The PDK used here is IHP SG13G2 with a modified .lib file: the timing, capacitance and power values were changed, while the .lef, .gds and wire RC files are unchanged. All results below are for the modified .lib, and differ from what the original PDK gives.

`config.mk`:
```
export PLATFORM = ihp-sg13g2
export DESIGN_NAME = mult_pipe
export DESIGN_NICKNAME = d
export VERILOG_FILES = /design/src/rtl/mult_pipe.sv
export SDC_FILE = /design/constraint.sdc
export NUM_CORES = 1
export LEC_CHECK = 0
export BUFFER_PORTS_ARGS = -buffer_cell sg13g2_buf_1
export CELL_PAD_IN_SITES_DETAIL_PLACEMENT = 1
export CELL_PAD_IN_SITES_GLOBAL_PLACEMENT = 1
export CORE_ASPECT_RATIO = 1.1
export CORE_MARGIN = 20
export CORE_UTILIZATION = 40
export CTS_BUF_LIST = sg13g2_buf_8
export DETAILED_ROUTE_END_ITERATION = 6
export LIB_FILES = /design/modified/sg13g2_stdcell_typ_1p20V_25C.lib
export PLACE_DENSITY = 0.7
export SLEW_MARGIN = 20
export SYNTH_ARGS = -nofsm -noshare
export SYNTH_HDL_FRONTEND = slang
export SYNTH_SLANG_ARGS = --single-unit
```
`constraint.sdc`:
```
create_clock -name clk -period 6.8 [get_ports clk]
set_input_delay 0.68 -clock clk [delete_from_list [all_inputs] [get_ports clk]]
set_output_delay 0.68 -clock clk [all_outputs]
set_load 0.05 [all_outputs]
```
`src/rtl/mult_pipe.sv`:
```
// rtl/mult_pipe.sv - pipelined sign-magnitude multiplier with scaling, rounding and saturation
module mult_pipe #(
  parameter int N1    = 24,
  parameter int N2    = 16,
  parameter int N_RES = 32,
  parameter int S1    = 0,
  parameter int SHIFT = 7,
  parameter int CNT_W = 16
) (
  input  logic             clk,
  input  logic             rst_n,
  input  logic             in_valid,
  output logic             in_ready,
  input  logic [N1-1:0]    mn1,
  input  logic [N2-1:0]    mn2,
  input  logic             rnd,
  output logic             out_valid,
  input  logic             out_ready,
  output logic [N_RES-1:0] result,
  output logic             ovf,
  output logic [CNT_W-1:0] ovf_cnt,
  input  logic             cnt_clr
);

  localparam int M1 = N1 - S1;
  localparam int M2 = N2 - 1;
  localparam int PW = M1 + M2;
  localparam int MW = N_RES - 1;
  // Scaled product width: one spare bit so the rounding increment cannot wrap.
  localparam int QW = PW - SHIFT + 1;

  // Stage 1: operand magnitudes, result sign, rounding mode
  logic          st1_vld_q, st1_vld_d;
  logic [M1-1:0] st1_mag1_q, st1_mag1_d;
  logic [M2-1:0] st1_mag2_q, st1_mag2_d;
  logic          st1_sgn_q, st1_sgn_d;
  logic          st1_rnd_q, st1_rnd_d;

  // Stage 2: full-width magnitude product
  logic          st2_vld_q, st2_vld_d;
  logic [PW-1:0] st2_prod_q, st2_prod_d;
  logic          st2_sgn_q, st2_sgn_d;
  logic          st2_rnd_q, st2_rnd_d;

  // Stage 3: delivered result
  logic             out_vld_q, out_vld_d;
  logic [N_RES-1:0] res_q, res_d;
  logic             ovf_q, ovf_d;

  logic [CNT_W-1:0] cnt_q, cnt_d;

  // Whole pipeline advances only when the output register is free or being drained.
  logic en;
  assign en       = ~out_vld_q | out_ready;
  assign in_ready = en;

  // Stage-3 datapath: scale, optional round-half-up, saturate, sign fix-up
  logic [QW-1:0] q_trunc;
  logic [QW-1:0] q_sum;
  logic          rnd_bit;
  logic          sat_c;
  logic [MW-1:0] mag_c;
  logic          sgn_c;

  assign q_trunc = QW'(st2_prod_q >> SHIFT);

  generate
    if (SHIFT > 0) begin : g_rnd
      assign rnd_bit = st2_rnd_q & st2_prod_q[SHIFT-1];
    end else begin : g_no_rnd
      assign rnd_bit = 1'b0;
    end
  endgenerate

  assign q_sum = q_trunc + QW'(rnd_bit);

  generate
    if (QW > MW) begin : g_sat
      assign sat_c = |q_sum[QW-1:MW];
      assign mag_c = sat_c ? {MW{1'b1}} : q_sum[MW-1:0];
    end else if (QW == MW) begin : g_fit
      assign sat_c = 1'b0;
      assign mag_c = q_sum;
    end else begin : g_ext
      assign sat_c = 1'b0;
      assign mag_c = {{(MW-QW){1'b0}}, q_sum};
    end
  endgenerate

  // A zero magnitude always carries a positive sign.
  assign sgn_c = st2_sgn_q & (|mag_c);

  // Next-state values for every pipeline stage
  always_comb begin
    st1_vld_d  = in_valid;
    st1_mag1_d = mn1[M1-1:0];
    st1_mag2_d = mn2[M2-1:0];
    st1_sgn_d  = mn2[N2-1] ^ ((S1 != 0) && mn1[N1-1]);
    st1_rnd_d  = rnd;

    st2_vld_d  = st1_vld_q;
    st2_prod_d = {{M2{1'b0}}, st1_mag1_q} * {{M1{1'b0}}, st1_mag2_q};
    st2_sgn_d  = st1_sgn_q;
    st2_rnd_d  = st1_rnd_q;

    out_vld_d  = st2_vld_q;
    res_d      = {sgn_c, mag_c};
    ovf_d      = sat_c;
  end

  // Pipeline registers: all stages hold together while the output is stalled
  always_ff @(posedge clk or negedge rst_n) begin
    if (!rst_n) begin
      st1_vld_q  <= 1'b0;
      st1_mag1_q <= '0;
      st1_mag2_q <= '0;
      st1_sgn_q  <= 1'b0;
      st1_rnd_q  <= 1'b0;
      st2_vld_q  <= 1'b0;
      st2_prod_q <= '0;
      st2_sgn_q  <= 1'b0;
      st2_rnd_q  <= 1'b0;
      out_vld_q  <= 1'b0;
      res_q      <= '0;
      ovf_q      <= 1'b0;
    end else if (en) begin
      st1_vld_q  <= st1_vld_d;
      st1_mag1_q <= st1_mag1_d;
      st1_mag2_q <= st1_mag2_d;
      st1_sgn_q  <= st1_sgn_d;
      st1_rnd_q  <= st1_rnd_d;
      st2_vld_q  <= st2_vld_d;
      st2_prod_q <= st2_prod_d;
      st2_sgn_q  <= st2_sgn_d;
      st2_rnd_q  <= st2_rnd_d;
      out_vld_q  <= out_vld_d;
      res_q      <= res_d;
      ovf_q      <= ovf_d;
    end
  end

  // Overflow counter next state: clear wins, increment sticks at all-ones
  always_comb begin
    cnt_d = cnt_q;
    if (cnt_clr) begin
      cnt_d = '0;
    end else if (out_vld_q && out_ready && ovf_q && (cnt_q != {CNT_W{1'b1}})) begin
      cnt_d = cnt_q + CNT_W'(1);
    end
  end

  // Overflow counter register
  always_ff @(posedge clk or negedge rst_n) begin
    if (!rst_n) begin
      cnt_q <= '0;
    end else begin
      cnt_q <= cnt_d;
    end
  end

  assign out_valid = out_vld_q;
  assign result    = res_q;
  assign ovf       = ovf_q;
  assign ovf_cnt   = cnt_q;

endmodule

```
`ihp-sg13g2_excerpts/config.mk`:
```
# Excerpt of ihp-sg13g2/config.mk
# A value set with ?= is a default, which the design's own settings replace.
export DONT_USE_CELLS += \
sg13g2_lgcp_1 \
sg13g2_sighold \
sg13g2_slgcp_1 \
sg13g2_dfrbp_2
export CORE_MARGIN ?= 17.5
export PLACE_DENSITY ?= 0.65
export MIN_ROUTING_LAYER    ?= Metal2
export MAX_ROUTING_LAYER    ?= Metal5
```
`ihp-sg13g2_excerpts/tech.lef`:
```
# Excerpt of ihp-sg13g2/lef/sg13g2_tech.lef
LAYER Metal2
  TYPE ROUTING ;
  DIRECTION VERTICAL ;
  PITCH 0.48 ;
  WIDTH 0.20 ;
END Metal2
LAYER Metal3
  TYPE ROUTING ;
  DIRECTION HORIZONTAL ;
  PITCH 0.42 ;
  WIDTH 0.20 ;
END Metal3
LAYER Metal4
  TYPE ROUTING ;
  DIRECTION VERTICAL ;
  PITCH 0.48 ;
  WIDTH 0.20 ;
END Metal4
LAYER Metal5
  TYPE ROUTING ;
  DIRECTION HORIZONTAL ;
  PITCH 0.42 ;
  WIDTH 0.20 ;
END Metal5
# Excerpt of ihp-sg13g2/lef/sg13g2_stdcell.lef
SITE CoreSite
  CLASS CORE ;
  SIZE 0.48 BY 3.78 ;
END CoreSite
```
`ihp-sg13g2_excerpts/setRC.tcl`:
```
# Excerpt of ihp-sg13g2/setRC.tcl
# kohm/um and pF/um, for estimates until the routed wires are extracted.
set_layer_rc -layer Metal2 -resistance 2.53519E-03 -capacitance 1.69121E-04
set_layer_rc -layer Metal3 -resistance 1.54329E-03 -capacitance 1.82832E-04
set_layer_rc -layer Metal4 -resistance 6.31424E-04 -capacitance 1.66454E-04
set_layer_rc -layer Metal5 -resistance 6.84051E-04 -capacitance 8.57431E-05
set_wire_rc -signal -resistance 2.07259E-03 -capacitance 1.73072E-04
set_wire_rc -clock -resistance 2.48603E-03 -capacitance 1.44812E-04
```
`ihp-sg13g2_excerpts/modified/cells.lib`:
```
/* Modified .lib (not the original IHP SG13G2 values) */
/* Excerpt of the modified library that the flow read. Cells: for some kinds of gate, the type with
   the most total area after synthesis of the first run. It also covers part of the worst setup path
   after layout of the first run. Some of that path's arcs have their delay table, with only the
   index points near the path's slews and loads. Further tables are examples, with their first few
   index points only. Other cells, attributes and tables are omitted. */
/* /design/modified/sg13g2_stdcell_typ_1p20V_25C.lib (modified) */
library (sg13g2_stdcell_typ_1p20V_25C) {
  delay_model : table_lookup;
  capacitive_load_unit (1,pf);
  leakage_power_unit : "1pW";
  time_unit : "1ns";
  voltage_unit : "1V";
  nom_voltage : 1.2;
  power_lut_template (POWER_7x7ds1) {
    variable_1 : input_transition_time;
    variable_2 : total_output_net_capacitance;
  }
  lu_table_template (TIMING_DELAY_7x7ds1) {
    variable_1 : input_net_transition;
    variable_2 : total_output_net_capacitance;
  }
  power_lut_template (passive_POWER_7x1ds1) {
    variable_1 : input_transition_time;
  }
  cell (sg13g2_a21oi_1) {
    area : 9.072;
    cell_leakage_power : 73.2653;
    pin (Y) {
      direction : "output";
      function : "!((A1*A2)+B1)";
      max_capacitance : 0.3;
    }
    pin (A1) {
      direction : "input";
      capacitance : 0.00415921;
    }
    pin (A2) {
      direction : "input";
      capacitance : 0.0042083;
    }
    pin (B1) {
      direction : "input";
      capacitance : 0.00397204;
    }
  }
  cell (sg13g2_a21oi_2) {
    area : 14.5152;
    pin (Y) {
      direction : "output";
      function : "!((A1*A2)+B1)";
      max_capacitance : 0.6;
      timing () {
        related_pin : "A1";
        timing_sense : negative_unate;
        timing_type : combinational;
        cell_fall (TIMING_DELAY_7x7ds1) {
          index_1 ("0.0966, 0.174, 0.3294");
          index_2 ("0.001, 0.0468");
          values ( \
            "0.0790176, 0.217818", \
            "0.100025, 0.263486", \
            "0.128896, 0.335875" \
          );
        }
      }
    }
    pin (A1) {
      direction : "input";
      capacitance : 0.008022;
    }
    pin (A2) {
      direction : "input";
      capacitance : 0.00839079;
    }
    pin (B1) {
      direction : "input";
      capacitance : 0.00778335;
    }
  }
  cell (sg13g2_and2_1) {
    area : 9.072;
    cell_leakage_power : 77.0616;
    pin (X) {
      direction : "output";
      function : "(A*B)";
      max_capacitance : 0.3;
      timing () {
        related_pin : "A";
        timing_sense : positive_unate;
        timing_type : combinational;
        cell_rise (TIMING_DELAY_7x7ds1) {
          index_1 ("0.0186, 0.0966");
          index_2 ("0.001, 0.0234, 0.039");
          values ( \
            "0.0702754, 0.143187, 0.189512", \
            "0.104396, 0.17834, 0.224584" \
          );
        }
      }
    }
    pin (A) {
      direction : "input";
      capacitance : 0.00322905;
    }
    pin (B) {
      direction : "input";
      capacitance : 0.00322087;
    }
  }
  cell (sg13g2_buf_1) {
    area : 7.2576;
    cell_leakage_power : 45.23;
    pin (X) {
      direction : "output";
      function : "A";
      max_capacitance : 0.3;
      timing () {
        related_pin : "A";
        timing_sense : positive_unate;
        timing_type : combinational;
        cell_rise (TIMING_DELAY_7x7ds1) {
          index_1 ("0.0186, 0.0966, 0.174");
          index_2 ("0.0234, 0.039, 0.0648");
          values ( \
            "0.152216, 0.209736, 0.304681", \
            "0.196981, 0.254595, 0.349391", \
            "0.225428, 0.282933, 0.377888" \
          );
        }
      }
    }
    pin (A) {
      direction : "input";
      capacitance : 0.00278397;
    }
  }
  cell (sg13g2_dfrbpq_1) {
    area : 48.9888;
    cell_leakage_power : 347.151;
    pin (Q) {
      direction : "output";
      function : "IQ";
      max_capacitance : 0.3;
      timing () {
        related_pin : "CLK";
        timing_sense : non_unate;
        timing_type : rising_edge;
        cell_rise (TIMING_DELAY_7x7ds1) {
          index_1 ("0.0186, 0.0966");
          index_2 ("0.0234, 0.039, 0.0648");
          values ( \
            "0.283592, 0.339036, 0.43103", \
            "0.332419, 0.388012, 0.479547" \
          );
        }
      }
    }
    pin (CLK) {
      direction : "input";
      capacitance : 0.00282507;
      internal_power () {
        rise_power (passive_POWER_7x1ds1) {
          index_1 ("0.0186, 0.0966");
          values ( \
            "0.0114887, 0.0110869" \
          );
        }
      }
    }
    pin (D) {
      direction : "input";
      capacitance : 0.00144801;
    }
    pin (RESET_B) {
      direction : "input";
      capacitance : 0.00518839;
    }
    ff (IQ,IQN) {
      clear : "RESET_B'";
      clocked_on : "CLK";
      next_state : "D";
    }
  }
  cell (sg13g2_inv_1) {
    area : 5.4432;
    cell_leakage_power : 35.9118;
    pin (Y) {
      direction : "output";
      function : "!(A)";
      max_capacitance : 0.3;
      timing () {
        related_pin : "A";
        timing_sense : negative_unate;
        timing_type : combinational;
        cell_rise (TIMING_DELAY_7x7ds1) {
          index_1 ("0.0186, 0.0966");
          index_2 ("0.001, 0.0234, 0.039");
          values ( \
            "0.0187139, 0.0772562, 0.116605", \
            "0.0362484, 0.115915, 0.156831" \
          );
        }
      }
    }
    pin (A) {
      direction : "input";
      capacitance : 0.00361299;
    }
  }
  cell (sg13g2_mux2_1) {
    area : 18.144;
    cell_leakage_power : 177.364;
    pin (X) {
      direction : "output";
      function : "(!S*A0)+(S*A1)";
      max_capacitance : 0.3;
      timing () {
        related_pin : "A0";
        timing_sense : positive_unate;
        timing_type : combinational;
        cell_rise (TIMING_DELAY_7x7ds1) {
          index_1 ("0.0186, 0.0966, 0.174");
          index_2 ("0.001, 0.0234");
          values ( \
            "0.0606548, 0.114873", \
            "0.08792, 0.142394", \
            "0.106474, 0.161633" \
          );
        }
      }
    }
    pin (A0) {
      direction : "input";
      capacitance : 0.00308641;
    }
    pin (A1) {
      direction : "input";
      capacitance : 0.00320192;
    }
    pin (S) {
      direction : "input";
      capacitance : 0.00560584;
    }
  }
  cell (sg13g2_nand2_1) {
    area : 7.2576;
    cell_leakage_power : 39.8103;
    pin (Y) {
      direction : "output";
      function : "!(A*B)";
      max_capacitance : 0.3;
      internal_power () {
        related_pin : "B";
        rise_power (POWER_7x7ds1) {
          index_1 ("0.0186, 0.0966, 0.174");
          index_2 ("0.001, 0.0234");
          values ( \
            "0.00174552, 0.00187754", \
            "0.00160901, 0.00175573", \
            "0.00171311, 0.00170054" \
          );
        }
      }
    }
    pin (A) {
      direction : "input";
      capacitance : 0.00401144;
    }
    pin (B) {
      direction : "input";
      capacitance : 0.00413959;
    }
  }
  cell (sg13g2_nand4_1) {
    area : 10.8864;
    pin (Y) {
      direction : "output";
      function : "!(A*B*C*D)";
      max_capacitance : 0.3;
      timing () {
        related_pin : "C";
        timing_sense : negative_unate;
        timing_type : combinational;
        cell_fall (TIMING_DELAY_7x7ds1) {
          index_1 ("0.0186, 0.0966, 0.174, 0.3294");
          index_2 ("0.001, 0.0234");
          values ( \
            "0.0601842, 0.195407", \
            "0.0796784, 0.218198", \
            "0.0932999, 0.238009", \
            "0.11342, 0.273593" \
          );
        }
      }
    }
    pin (A) {
      direction : "input";
      capacitance : 0.00399073;
    }
    pin (B) {
      direction : "input";
      capacitance : 0.00418437;
    }
    pin (C) {
      direction : "input";
      capacitance : 0.00421041;
    }
    pin (D) {
      direction : "input";
      capacitance : 0.00416908;
    }
  }
  cell (sg13g2_nor2_1) {
    area : 7.2576;
    cell_leakage_power : 43.1202;
    pin (Y) {
      direction : "output";
      function : "!(A+B)";
      max_capacitance : 0.3;
      timing () {
        related_pin : "A";
        timing_sense : negative_unate;
        timing_type : combinational;
        cell_rise (TIMING_DELAY_7x7ds1) {
          index_1 ("0.0186, 0.0966, 0.174");
          index_2 ("0.001, 0.0234");
          values ( \
            "0.0377531, 0.155625", \
            "0.0590495, 0.183636", \
            "0.0706212, 0.208076" \
          );
        }
      }
    }
    pin (A) {
      direction : "input";
      capacitance : 0.00425695;
    }
    pin (B) {
      direction : "input";
      capacitance : 0.00408668;
    }
  }
  cell (sg13g2_o21ai_1) {
    area : 9.072;
    cell_leakage_power : 94.98;
    pin (Y) {
      direction : "output";
      function : "!((A1+A2)*B1)";
      max_capacitance : 0.3;
      timing () {
        related_pin : "A2";
        timing_sense : negative_unate;
        timing_type : combinational;
        cell_rise (TIMING_DELAY_7x7ds1) {
          index_1 ("0.0186, 0.0966");
          index_2 ("0.001, 0.0234");
          values ( \
            "0.0731047, 0.270455", \
            "0.109872, 0.31499" \
          );
        }
      }
    }
    pin (A1) {
      direction : "input";
      capacitance : 0.00451788;
    }
    pin (A2) {
      direction : "input";
      capacitance : 0.0044764;
    }
    pin (B1) {
      direction : "input";
      capacitance : 0.0043009;
    }
  }
  cell (sg13g2_or2_1) {
    area : 9.072;
    cell_leakage_power : 59.7454;
    pin (X) {
      direction : "output";
      function : "(A+B)";
      max_capacitance : 0.3;
      timing () {
        related_pin : "A";
        timing_sense : positive_unate;
        timing_type : combinational;
        cell_rise (TIMING_DELAY_7x7ds1) {
          index_1 ("0.0186, 0.0966");
          index_2 ("0.001, 0.0234");
          values ( \
            "0.0704584, 0.152926", \
            "0.116913, 0.200035" \
          );
        }
      }
    }
    pin (A) {
      direction : "input";
      capacitance : 0.00301187;
    }
    pin (B) {
      direction : "input";
      capacitance : 0.00280249;
    }
  }
  cell (sg13g2_xnor2_1) {
    area : 14.5152;
    cell_leakage_power : 116.86;
    pin (Y) {
      direction : "output";
      function : "!(A^B)";
      max_capacitance : 0.3;
      timing () {
        related_pin : "B";
        timing_sense : non_unate;
        timing_type : combinational;
        cell_fall (TIMING_DELAY_7x7ds1) {
          index_1 ("0.0186, 0.0966, 0.174");
          index_2 ("0.001, 0.0234");
          values ( \
            "0.0304551, 0.100044", \
            "0.0492973, 0.126704", \
            "0.0608257, 0.149418" \
          );
        }
      }
      internal_power () {
        related_pin : "B";
        rise_power (POWER_7x7ds1) {
          index_1 ("0.0186, 0.0966");
          index_2 ("0.001, 0.0234");
          values ( \
            "0.00843194, 0.0083969", \
            "0.00807452, 0.00824163" \
          );
        }
      }
    }
    pin (A) {
      direction : "input";
      capacitance : 0.00781429;
    }
    pin (B) {
      direction : "input";
      capacitance : 0.00707275;
    }
  }
}
```
# results with the modified .lib
* Cells and area after synthesis of the first run, for the excerpt's cell types
** Cells by type
- xnor2_1 :: count 464, area of all instances 6735.1 um^2
- dfrbpq_1 :: count 128, area of all instances 6270.6 um^2
- nand2_1 :: count 605, area of all instances 4390.8 um^2
- o21ai_1 :: count 323, area of all instances 2930.3 um^2
- nor2_1 :: count 216, area of all instances 1567.6 um^2
- a21oi_1 :: count 168, area of all instances 1524.1 um^2
- mux2_1 :: count 49, area of all instances 889.1 um^2
- buf_1 :: count 122, area of all instances 885.4 um^2
- and2_1 :: count 92, area of all instances 834.6 um^2
- nand4_1 :: count 73, area of all instances 794.7 um^2
- or2_1 :: count 82, area of all instances 743.9 um^2
- inv_1 :: count 105, area of all instances 571.5 um^2
- a21oi_2 :: count 10, area of all instances 145.2 um^2
- types not in the excerpt (22) :: count 931, area of all instances 11237.4 um^2
- total :: count 3368, area of all instances 39520.3 um^2

* Slew, load and delay along the final worst setup path of the first run
With extracted wires. A load is pins plus wire; the timer also models wire resistance, so a delay can differ from the table's value at that load.
** Start of the path
- Path type :: reg2reg
- Launch clock arrival :: 0.4602 ns
** Arc by arc
- dfrbpq_1 :: pins CLK->Q, edges rise->rise, input wire delay 0.0000 ns, input slew 0.0362 ns, output load 0.0493 pF, cell delay 0.3857 ns, output arrival 0.8460 ns
- buf_2 :: pins A->X, edges rise->rise, input wire delay 0.0013 ns, input slew 0.2613 ns, output load 0.0544 pF, cell delay 0.2938 ns, output arrival 1.1411 ns
- buf_2 :: pins A->X, edges rise->rise, input wire delay 0.0012 ns, input slew 0.1573 ns, output load 0.0493 pF, cell delay 0.2477 ns, output arrival 1.3899 ns
- buf_1 :: pins A->X, edges rise->rise, input wire delay 0.0021 ns, input slew 0.1427 ns, output load 0.0239 pF, cell delay 0.2156 ns, output arrival 1.6076 ns
- nand4_1 :: pins C->Y, edges rise->fall, input wire delay 0.0001 ns, input slew 0.1375 ns, output load 0.0066 pF, cell delay 0.1222 ns, output arrival 1.7300 ns
- o21ai_1 :: pins B1->Y, edges fall->rise, input wire delay 0.0001 ns, input slew 0.0871 ns, output load 0.0267 pF, cell delay 0.1912 ns, output arrival 1.9212 ns
- xor2_1 :: pins A->X, edges rise->rise, input wire delay 0.0006 ns, input slew 0.3594 ns, output load 0.0177 pF, cell delay 0.1996 ns, output arrival 2.1215 ns
- xor2_1 :: pins B->X, edges rise->fall, input wire delay 0.0002 ns, input slew 0.1480 ns, output load 0.0239 pF, cell delay 0.1480 ns, output arrival 2.2697 ns
- o21ai_1 :: pins A1->Y, edges fall->rise, input wire delay 0.0004 ns, input slew 0.1201 ns, output load 0.0162 pF, cell delay 0.2646 ns, output arrival 2.5348 ns
- a22oi_1 :: pins B2->Y, edges rise->fall, input wire delay 0.0001 ns, input slew 0.2456 ns, output load 0.0164 pF, cell delay 0.2307 ns, output arrival 2.7656 ns
- o21ai_1 :: pins A1->Y, edges fall->rise, input wire delay 0.0002 ns, input slew 0.1935 ns, output load 0.0054 pF, cell delay 0.1891 ns, output arrival 2.9550 ns
- buf_2 :: pins A->X, edges rise->rise, input wire delay 0.0000 ns, input slew 0.1290 ns, output load 0.0343 pF, cell delay 0.2049 ns, output arrival 3.1599 ns
- (+9 left out)
- o21ai_1 :: pins B1->Y, edges rise->fall, input wire delay 0.0000 ns, input slew 0.0650 ns, output load 0.0062 pF, cell delay 0.0843 ns, output arrival 5.2781 ns
- a221oi_1 :: pins A2->Y, edges fall->rise, input wire delay 0.0001 ns, input slew 0.1019 ns, output load 0.0049 pF, cell delay 0.2294 ns, output arrival 5.5076 ns
- buf_2 :: pins A->X, edges rise->rise, input wire delay 0.0000 ns, input slew 0.1600 ns, output load 0.0181 pF, cell delay 0.1854 ns, output arrival 5.6930 ns
- nand2b_1 :: pins B->Y, edges rise->fall, input wire delay 0.0001 ns, input slew 0.0678 ns, output load 0.0060 pF, cell delay 0.0574 ns, output arrival 5.7505 ns
- a21oi_1 :: pins A2->Y, edges fall->rise, input wire delay 0.0001 ns, input slew 0.0402 ns, output load 0.0081 pF, cell delay 0.1299 ns, output arrival 5.8805 ns
- o21ai_1 :: pins A1->Y, edges rise->fall, input wire delay 0.0001 ns, input slew 0.1157 ns, output load 0.0061 pF, cell delay 0.1268 ns, output arrival 6.0074 ns
- buf_2 :: pins A->X, edges fall->fall, input wire delay 0.0000 ns, input slew 0.0783 ns, output load 0.0268 pF, cell delay 0.1633 ns, output arrival 6.1707 ns
- o21ai_1 :: pins B1->Y, edges fall->rise, input wire delay 0.0006 ns, input slew 0.0711 ns, output load 0.0089 pF, cell delay 0.0930 ns, output arrival 6.2643 ns
- a21oi_2 :: pins A1->Y, edges rise->fall, input wire delay 0.0001 ns, input slew 0.1629 ns, output load 0.0121 pF, cell delay 0.1358 ns, output arrival 6.4002 ns
- o21ai_1 :: pins A1->Y, edges fall->rise, input wire delay 0.0001 ns, input slew 0.0932 ns, output load 0.0090 pF, cell delay 0.1890 ns, output arrival 6.5893 ns
- xnor2_1 :: pins B->Y, edges rise->fall, input wire delay 0.0001 ns, input slew 0.1577 ns, output load 0.0054 pF, cell delay 0.0753 ns, output arrival 6.6646 ns
- o21ai_1 :: pins A2->Y, edges fall->rise, input wire delay 0.0001 ns, input slew 0.0439 ns, output load 0.0017 pF, cell delay 0.0914 ns, output arrival 6.7561 ns
** End of the path
- Arrival time :: 6.7561 ns
- Required time :: 7.0843 ns
- Setup slack :: 0.3282 ns

# results with the modified .lib
==> impl_metrics.env, run 1 <==
export IMPL_post_place_ws_ns=0.112
export IMPL_ant_nets=0
export IMPL_hold_viol_final=0
export IMPL_num_tap_cells=0
export IMPL_gp_congestion=0.505
export IMPL_worst_clock_skew_ns=0.0185
export IMPL_ys_types=35
export IMPL_area_growth_pct=4.07
export IMPL_synthCells=3368
export IMPL_routed_via_density=6.65
export IMPL_crit_fanout=8
export IMPL_num_rows=86
export IMPL_outcome="complete, but fails checks"
export IMPL_antenna_found_initial=0
export IMPL_wl_metal4_um=4870
export IMPL_yosys_warnings=1
export IMPL_r2r_slack_ns=0.33
export IMPL_min_period_ns=6.47
export IMPL_start_kind="register"
export IMPL_hpwl_um=85400
export IMPL_synth_compound_area_share_pct=19.8
export IMPL_grt_pass1_wl_um=157000
export IMPL_core_area_um2=97400
export IMPL_yosys_area_share_simple_pct=31.1
export IMPL_max_slew_margin_pct=69.7
export IMPL_clk_path_buf_depth=3
export IMPL_root_buffer="buf_8"
export IMPL_hold_path_class="reg2reg"
export IMPL_setup_viol=0
export IMPL_drc=0
export IMPL_end_kind="register"
export IMPL_first_global_vias=23000
export IMPL_worst_path_most_repeated_cell="o21ai_1"
export IMPL_syn_area_um2=39500
export IMPL_path_class="reg2reg"
export IMPL_synth_seq_cells=128
export IMPL_fin_ws_ns=0.328
export IMPL_drtIter0Drc=1572
export IMPL_io_pins=97
export IMPL_cts_sinks=128
export IMPL_yosysSeqAreaShare_pct=15.9
export IMPL_dp_cells=3464
export IMPL_drive_gt1_share_pct=4.29
export IMPL_synth_mux_area_share_pct=2.25
export IMPL_cts_tree="built"
export IMPL_clkTransAtPathRegs_ns=0.04
export IMPL_yosysTopAreaCell="xnor2_1"
export IMPL_cts_buffers_inserted=49
export IMPL_vias=23600
export IMPL_clock_latency_ns=0.47
export IMPL_instances_no_fill=3547
export IMPL_num_antenna_cells=0
export IMPL_hold_ws_ns=0.337
export IMPL_arrival_ns=6.76
export IMPL_drv_fanout=1
export IMPL_grt_usage_pct=10.2
export IMPL_syn_area_per_cell_um2=11.7
export IMPL_violations="fanout limit"
export IMPL_initial_utilization_pct=40.6
export IMPL_die_height_um=370
export IMPL_fin_crit_sh_pct=95.2
export IMPL_die_w_um=340
export IMPL_synth_comb_area_leader="simple AND/OR/NAND/NOR gates"
export IMPL_wl_per_cell_um=28.8
export IMPL_synthDominantCellAreaShare_pct=17.0
export IMPL_timing_fmax_mhz=155
export IMPL_grt_max_degree=17
export IMPL_final_max_slew_viol_count=0
export IMPL_synthTopCellsByArea="xnor2_1, dfrbpq_1, nand2_1, o21ai_1, xor2_1"
export IMPL_slowest_delay_ns=0.39
export IMPL_io_buffers=96
export IMPL_synth_flop_cell="dfrbpq_1"
export IMPL_worstMarginPinSlew_ns=0.760
export IMPL_cp_required_ns=7.08
export IMPL_design_die_area_um2=126000
export IMPL_crit_slowest_cell="dfrbpq_1"
export IMPL_drt_metal2_wl_um=56900
export IMPL_metal3WireLength_um=40200
export IMPL_routed_wl_um=102000
export IMPL_fill_cells=7478
export IMPL_cts_hold_buf=0
export IMPL_dpl_cell_area_um2=39600
export IMPL_synthXorXnorAreaFrac_pct=22.7
export IMPL_syn_nets=3414
export IMPL_dr_pass1_iters=5
export IMPL_fin_area_um2=41100
export IMPL_final_nets=3595
export IMPL_grt_ovfl_total=0
export IMPL_cts_htree_levels=5
export IMPL_drv_cap=0
[cell families after synthesis]
group / count (synthesis)
flip-flops: 128
AO/OA/AOI/OAI: 767
AND/OR/NAND/NOR: 1448
multiplexers: 49
XOR/XNOR: 618
buffers and inverters: 358
[metal layers]
metal	global-route usage (%)	vias up	part of all wire, %
Metal1	-	11800	-
Metal2	27.4	11100	56
Metal3	14.5	664	39
Metal4	0.507	2	4.8
Metal5	0	-	0.025
[synthesized netlist by cell type (22+ instances only)]
library cell and number:
a21o_1 101, a21oi_1 168, a221oi_1 44, a22oi_1 121
and2_1 92, and3_1 32, and4_1 29, buf_1 122
buf_2 56, buf_4 52, buf_8 22, dfrbpq_1 128
inv_1 105, mux2_1 49, nand2_1 605, nand2b_1 63
nand3_1 91, nand4_1 73, nor2_1 216, nor2b_1 26
nor3_1 66, nor4_1 30, o21ai_1 323, or2_1 82
xnor2_1 464, xor2_1 154
[flip-flops by register name (all words and copies together), names as in the netlist]
name	flops
result	32
st1_sgn_q	1
st1_mag2_q	15
st2_sgn_q	1
st1_vld_q	1
st1_mag1_q	24
ovf	1
out_vld_d	1
st2_rnd_q	1
st1_rnd_q	1
st2_prod_q	33
ovf_cnt	16
out_valid	1
[stage by stage]
stage          util (%)  TNS (ns)
3_3_place_gp       40.7         0
5_1_grt            42.2    -0.418
6_report           42.2         0
3_5_place_dp       40.7         0
4_1_cts            41.8         0
2_1_floorplan         -         0
[timing repair]
item,4_1_cts,5_1_grt
setup buffers,0,34
gates resized for setup,0,32
endpoints found under the setup margin,0,6
[worst max-delay path, delay by kind of cell, from the launching register on]
family	cells	cell delay, ns
AND/OR/NAND/NOR	6	1.05
AO/OA/AOI/OAI	17	3.10
buffers and inverters	6	1.31
flip-flops	1	0.39
XOR/XNOR	3	0.43
[layout by cell type, fill, tap and decap left out, types with 2 or more instances in the layout]
cell	count
a21oi_2	13
nor2b_1	26
xnor2_1	464
dfrbpq_1	116
or3_1	20
xor2_1	154
nor3_1	65
inv_1	105
dfrbpq_2	12
buf_8	57
nand3b_1	15
nor2_2	2
nand3_1	91
buf_2	47
o21ai_1	323
and3_1	32
buf_4	17
nand2_1	605
a21oi_1	165
or2_1	82
nand2b_1	63
and2_1	92
nor2_1	216
a22oi_1	121
mux2_1	49
buf_1	311
nand4_1	73
or4_1	3
a221oi_1	44
a21o_1	101
nor4_1	30
and4_1	29
[final timing paths]
path | to | startpoint | cells after the start
worst max-delay path | st2_prod_q[37] | st1_mag1_q[5] | 32
worst min-delay path | out_valid | out_vld_d | 1
worst max register to register | st2_prod_q[37] | st1_mag1_q[5] | 32
worst min register to register | out_valid | out_vld_d | 1
max in group asynchronous | st1_mag2_q[4] | rst_n | 5
min in group asynchronous | ovf_cnt[14] | rst_n | 1
[area by class of cell]
class | count | area (um^2) | area share (%)
Sequential cell | 128 | 6290 | 15.3
Inverter | 105 | 572 | 1.39
Clock buffer | 49 | 1160 | 2.81
Timing Repair Buffer | 383 | 3120 | 7.58
Multi-Input combinational cell | 2882 | 30000 | 72.9
Power of run 1 is left out: the tool's default activity adds up to more than one toggle a clock period on the data nets, which glitch-free logic cannot reach.
==> inputs of run 2 (changes only) <==
CORE_MARGIN = 17   (was 20)
REMOVE_ABC_BUFFERS = 1   (was default)
# results with the modified .lib
==> run 2 against run 1 <==
  * The flow still finishes with violations (fanout limit)
  * Highest routed layer unchanged
  * Count of clock-buffer cells in the layout unchanged
  * Flip-flop and latch count unchanged
  * Die area down 3.4%
  * Core utilization about the same
  * Clock skew increased by 0.00091 ns
  * Non-clock buffer count rose by 6
  * Final area down 0.11%
==> impl_metrics.env, run 2 (same netlist as run 1, synthesis figures left out) <==
export IMPL_final_common_cell="nand2_1"
export IMPL_arrival_ns=6.74
export IMPL_num_antenna_cells=0
export IMPL_cts_hold_buf=0
export IMPL_hpwl_um=88200
export IMPL_drv_fanout=1
export IMPL_top_register="st2_prod_q"
export IMPL_worst_clock_skew_ns=0.0194
export IMPL_instances_no_fill=3553
export IMPL_grt_usage_pct=10.9
export IMPL_setup_viol=0
export IMPL_outcome="complete, but fails checks"
export IMPL_cp_required_ns=7.07
export IMPL_worst_path_most_repeated_cell="o21ai_1"
export IMPL_drc=0
export IMPL_top_usage_layer="Metal2"
export IMPL_start_kind="register"
export IMPL_path_class="reg2reg"
export IMPL_final_max_slew_viol_count=0
export IMPL_hold_path_class="reg2reg"
export IMPL_violations="fanout limit"
export IMPL_grtUsagemetal3_pct=17.4
export IMPL_grt_pass1_wl_um=162000
export IMPL_num_rows=86
export IMPL_grt_max_degree=17
export IMPL_die_height_um=364
export IMPL_crit_fanout=8
export IMPL_io_buffers=96
export IMPL_cts_buffers_inserted=49
export IMPL_die_w_um=334
export IMPL_gp_congestion=0.509
export IMPL_timing_fmax_mhz=154
export IMPL_core_area_um2=97200
export IMPL_min_period_ns=6.47
export IMPL_hold_viol_final=0
export IMPL_metal2_usage_pct=27.2
export IMPL_routed_via_density=6.66
export IMPL_slowest_delay_ns=0.44
export IMPL_io_pins=97
export IMPL_clock_latency_ns=0.45
export IMPL_worstMarginPinSlew_ns=0.748
export IMPL_area_growth_pct=3.95
export IMPL_clkTransAtPathRegs_ns=0.04
export IMPL_drtIter0Drc=1393
export IMPL_fin_crit_sh_pct=95.2
export IMPL_max_slew_margin_pct=70.2
export IMPL_first_global_vias=23500
export IMPL_root_buffer="buf_8"
export IMPL_end_kind="register"
export IMPL_final_nets=3601
export IMPL_wl_per_cell_um=29.7
export IMPL_dp_cells=3465
export IMPL_clk_path_buf_depth=3
export IMPL_cts_sinks=128
export IMPL_vias=23700
export IMPL_grt_setup_unrepaired="true"
export IMPL_cts_tree="built"
export IMPL_ant_nets=0
export IMPL_dr_pass1_iters=5
export IMPL_largest_register_ffs=33
export IMPL_cts_htree_levels=5
export IMPL_routed_wl_um=106000
export IMPL_num_tap_cells=0
export IMPL_final_cell_mix="nand2_1, xnor2_1, o21ai_1"
export IMPL_grt_ovfl_total=0
export IMPL_crit_slowest_cell="o21ai_1"
export IMPL_initial_utilization_pct=40.7
export IMPL_drv_cap=0
export IMPL_drive_gt1_share_pct=4.31
export IMPL_use_metal4_pct=0.178
export IMPL_antenna_found_initial=1
export IMPL_design_die_area_um2=121000
## run 2: cell types whose count changed in the layout (fill, tap and decap cells not counted), sizes merged
cell / delta
buf: +6
## run 2: area by class of cell
class,count,area [um^2]
repair buffers,389,3060
flip-flops and latches,128,6280
clock buffers,49,1160
fillers,7527,56100
inverters,105,572
multi-input cells,2882,30000
## run 2: final timing paths
path	from	to	slack (ns)	depth (start not counted)
worst min-delay path	out_vld_d	out_valid	0.34	1
worst max register to register	st1_mag2_q[3]	st2_prod_q[37]	0.33	30
max in group asynchronous	rst_n	st1_mag1_q[18]	4.52	5
worst min register to register	out_vld_d	out_valid	0.34	1
worst max-delay path	st1_mag2_q[3]	st2_prod_q[37]	0.33	30
min in group asynchronous	rst_n	result[31]	0.69	1
## run 2: worst max-delay path: cells and delay by family (launching register included)
| kind | cells | cell delay [ns] |
|---|---|---|
| flip-flops | 1 | 0.40 |
| buffers and inverters | 4 | 0.88 |
| AND/OR/NAND/NOR | 4 | 0.61 |
| AO/OA/AOI/OAI | 21 | 4.35 |
| XOR/XNOR | 1 | 0.08 |
## run 2: what timing repair did
action,CTS,global route
endpoints found under the setup margin,3,6
pin swaps,2,30
setup buffers,2,37
resized for setup,0,34
endpoints found under the hold margin,0,0
## run 2: routing by layer
layer,wire [um],part of all wire [%]
Metal5,33,0.031
Metal4,4070,3.9
Metal3,46600,44
Metal2,54900,52
## run 2: metrics by stage
| stage | setup WS, ns | setup TNS (ns) | utilization (%) | area [um^2] | hold WS, ns |
|---|---|---|---|---|---|
| finish | 0.326 | 0 | 42.3 | 41100 | 0.335 |
| global route | -0.0688 | -0.0877 | 42.3 | 41100 | 0.337 |
| CTS | 0.0932 | 0 | 41.9 | 40700 | 0.332 |
| detailed placement | -0.119 | -0.185 | 40.7 | 39500 | 0.320 |
| global placement | 0.206 | 0 | 40.7 | 39500 | 0.311 |
| floorplan | 0.481 | 0 | - | 36800 | 0.307 |
Power of run 2 is left out for the same reason.
==> inputs of run 3 (changes only) <==
ABC_AREA = 1   (was default)
# results with the modified .lib
==> run 3 against run 2 <==
  * Critical path type unchanged
  * Final cell count decreased by 16%
  * Final area decreased by 15%
  * Sequential share of layout area increased by 2.7 points
  * Clock skew increased by 0.0027 ns
  * Synthesized cell count decreased by 16%
  * First-iteration DRC count decreased by 50%
  * The run still ends with fanout limit unresolved
  * Non-clock buffer count decreased by 150
==> impl_metrics.env, run 3 <==
export IMPL_outcome="complete, but fails checks"
export IMPL_violations="fanout limit"
export IMPL_ant_nets=0
export IMPL_hpwl_um=62900
export IMPL_grt_ovfl_total=0
export IMPL_syn_area_um2=33900
export IMPL_final_common_cell="nand2_1"
export IMPL_cts_resized=0
export IMPL_worst_clock_skew_ns=0.0221
export IMPL_metal3WireLength_um=29000
export IMPL_synth_seq_cells=128
export IMPL_start_kind="register"
export IMPL_postCtsSetupBuffers=0
export IMPL_path_class="reg2reg"
export IMPL_clock_latency_ns=0.47
export IMPL_io_buffers=96
export IMPL_final_cell_mix="nand2_1, xor2_1, xnor2_1"
export IMPL_num_antenna_cells=0
export IMPL_grt_max_degree=17
export IMPL_synthDominantCellAreaShare_pct=18.5
export IMPL_setup_viol=0
export IMPL_num_tap_cells=0
export IMPL_drtIter0Drc=690
export IMPL_first_global_vias=17800
export IMPL_yosysMostFrequentCell="nand2_1"
export IMPL_final_max_slew_viol_count=0
export IMPL_ys_types=37
export IMPL_root_buffer="buf_8"
export IMPL_max_slew_margin_pct=78.4
export IMPL_cts_sinks=128
export IMPL_fin_crit_sh_pct=65.4
export IMPL_num_rows=80
export IMPL_grt_pass1_wl_um=117000
export IMPL_design_die_area_um2=106000
export IMPL_drc=0
export IMPL_worst_path_most_repeated_cell="nand2_1"
export IMPL_crit_slowest_cell="buf_1"
export IMPL_timing_fmax_mhz=225
export IMPL_top_register="st2_prod_q"
export IMPL_drv_fanout=1
export IMPL_yosys_top_cells_count="nand2_1, xor2_1, xnor2_1"
export IMPL_arrival_ns=4.76
export IMPL_crit_fanout=8
export IMPL_hold_viol_final=0
export IMPL_cts_buffers_inserted=49
export IMPL_gp_congestion=0.466
export IMPL_grt_usage_pct=9.03
export IMPL_largest_register_ffs=33
export IMPL_syn_area_per_cell_um2=12.0
export IMPL_cts_hold_buf=0
export IMPL_wl_metal4_um=1770
export IMPL_dr_pass1_iters=4
export IMPL_cp_required_ns=7.12
export IMPL_synth_flop_cell="dfrbpq_1"
export IMPL_synthTopCellsByArea="dfrbpq_1, nand2_1, xor2_1, xnor2_1, nand2b_1"
export IMPL_yosys_warnings=1
export IMPL_die_w_um=312
export IMPL_cts_tree="built"
export IMPL_antenna_found_initial=0
export IMPL_drt_metal2_wl_um=43300
export IMPL_drv_cap=0
export IMPL_routed_via_density=5.70
export IMPL_clk_path_buf_depth=3
export IMPL_grt_setup_unrepaired="false"
export IMPL_area_growth_pct=2.84
export IMPL_final_nets=3048
export IMPL_worstMarginPinSlew_ns=0.541
export IMPL_routed_wl_um=74100
export IMPL_yosysSeqAreaShare_pct=18.5
export IMPL_hold_path_class="reg2reg"
export IMPL_vias=17100
export IMPL_min_period_ns=4.45
export IMPL_core_area_um2=83800
export IMPL_fin_tns_setup_ns=0
export IMPL_slowest_delay_ns=0.44
export IMPL_end_kind="register"
export IMPL_drive_gt1_share_pct=6.30
export IMPL_yosysTopAreaCell="dfrbpq_1"
export IMPL_cts_htree_levels=5
export IMPL_initial_utilization_pct=40.5
export IMPL_wl_per_cell_um=24.7
export IMPL_synthCells=2833
export IMPL_die_height_um=339
export IMPL_io_pins=97
export IMPL_clkTransAtPathRegs_ns=0.05
==> run 3: cell count changes in the layout (fill, tap and decap cells not counted), sizes merged, moves of 133 or more <==
cell    change
a21oi     -138
o21ai     -154
nand2     +200
nand2b    +133
xnor2     -173
xor2      +196
buf       -150
==> run 3: metal layers <==
metal | track usage (%) | up-vias | part of all wire [%]
Metal5 | 0 | - | 0
Metal4 | 0.159 | 0 | 2.4
Metal3 | 13.1 | 230 | 39
Metal2 | 23.9 | 7690 | 58
Metal1 | - | 9170 | -
==> run 3: final timing paths <==
kind	endpoint	startpoint	slack, ns	cells after the start
worst max-delay path	st2_prod_q[37]	st1_mag2_q[10]	2.35	32
worst min-delay path	out_valid	out_vld_d	0.34	2
worst max register to register	st2_prod_q[37]	st1_mag2_q[10]	2.35	32
worst min register to register	out_valid	out_vld_d	0.34	2
max in group asynchronous	st1_mag1_q[1]	rst_n	4.64	5
min in group asynchronous	result[1]	rst_n	0.66	1
==> run 3: final cells by class <==
class                   count  area (um^2)
flip-flops and latches    128         6270
clock buffers              49         1160
fillers                  6466        48900
repair buffers            239         1730
inverters                 233         1330
multi-input cells        2351        24400
==> run 3: cells by family after synthesis <==
group,Yosys count,synth area share (%)
simple gates,1361,33.0
xor+xnor,641,27.4
buf+inv,354,9.61
compound gates,309,9.37
flops,128,18.5
mux,40,2.14
==> run 3: critical path, delay by kind of cell, from the launching register on <==
kind | cells | cell delay, ns
AND/OR/NAND/NOR | 18 | 1.37
buffers and inverters | 3 | 1.19
XOR/XNOR | 6 | 0.79
AO/OA/AOI/OAI | 5 | 0.65
flip-flops | 1 | 0.30
==> run 3: stage by stage <==
stage / cell area, um^2 / util [%] / worst slack (ns) / std cells / hold WS, ns
5_1_grt: 34900 / 41.7 / 1.93 / 3000 / 0.354
3_3_place_gp: 33700 / 40.3 / 2.41 / 2951 / 0.329
3_5_place_dp: 33700 / 40.3 / 2.34 / 2951 / 0.337
6_report: 34900 / 41.7 / 2.35 / 3000 / 0.345
2_1_floorplan: 32000 / - / 2.45 / 2712 / 0.318
4_1_cts: 34900 / 41.7 / 2.35 / 3000 / 0.350
Power of run 3 is left out for the same reason.
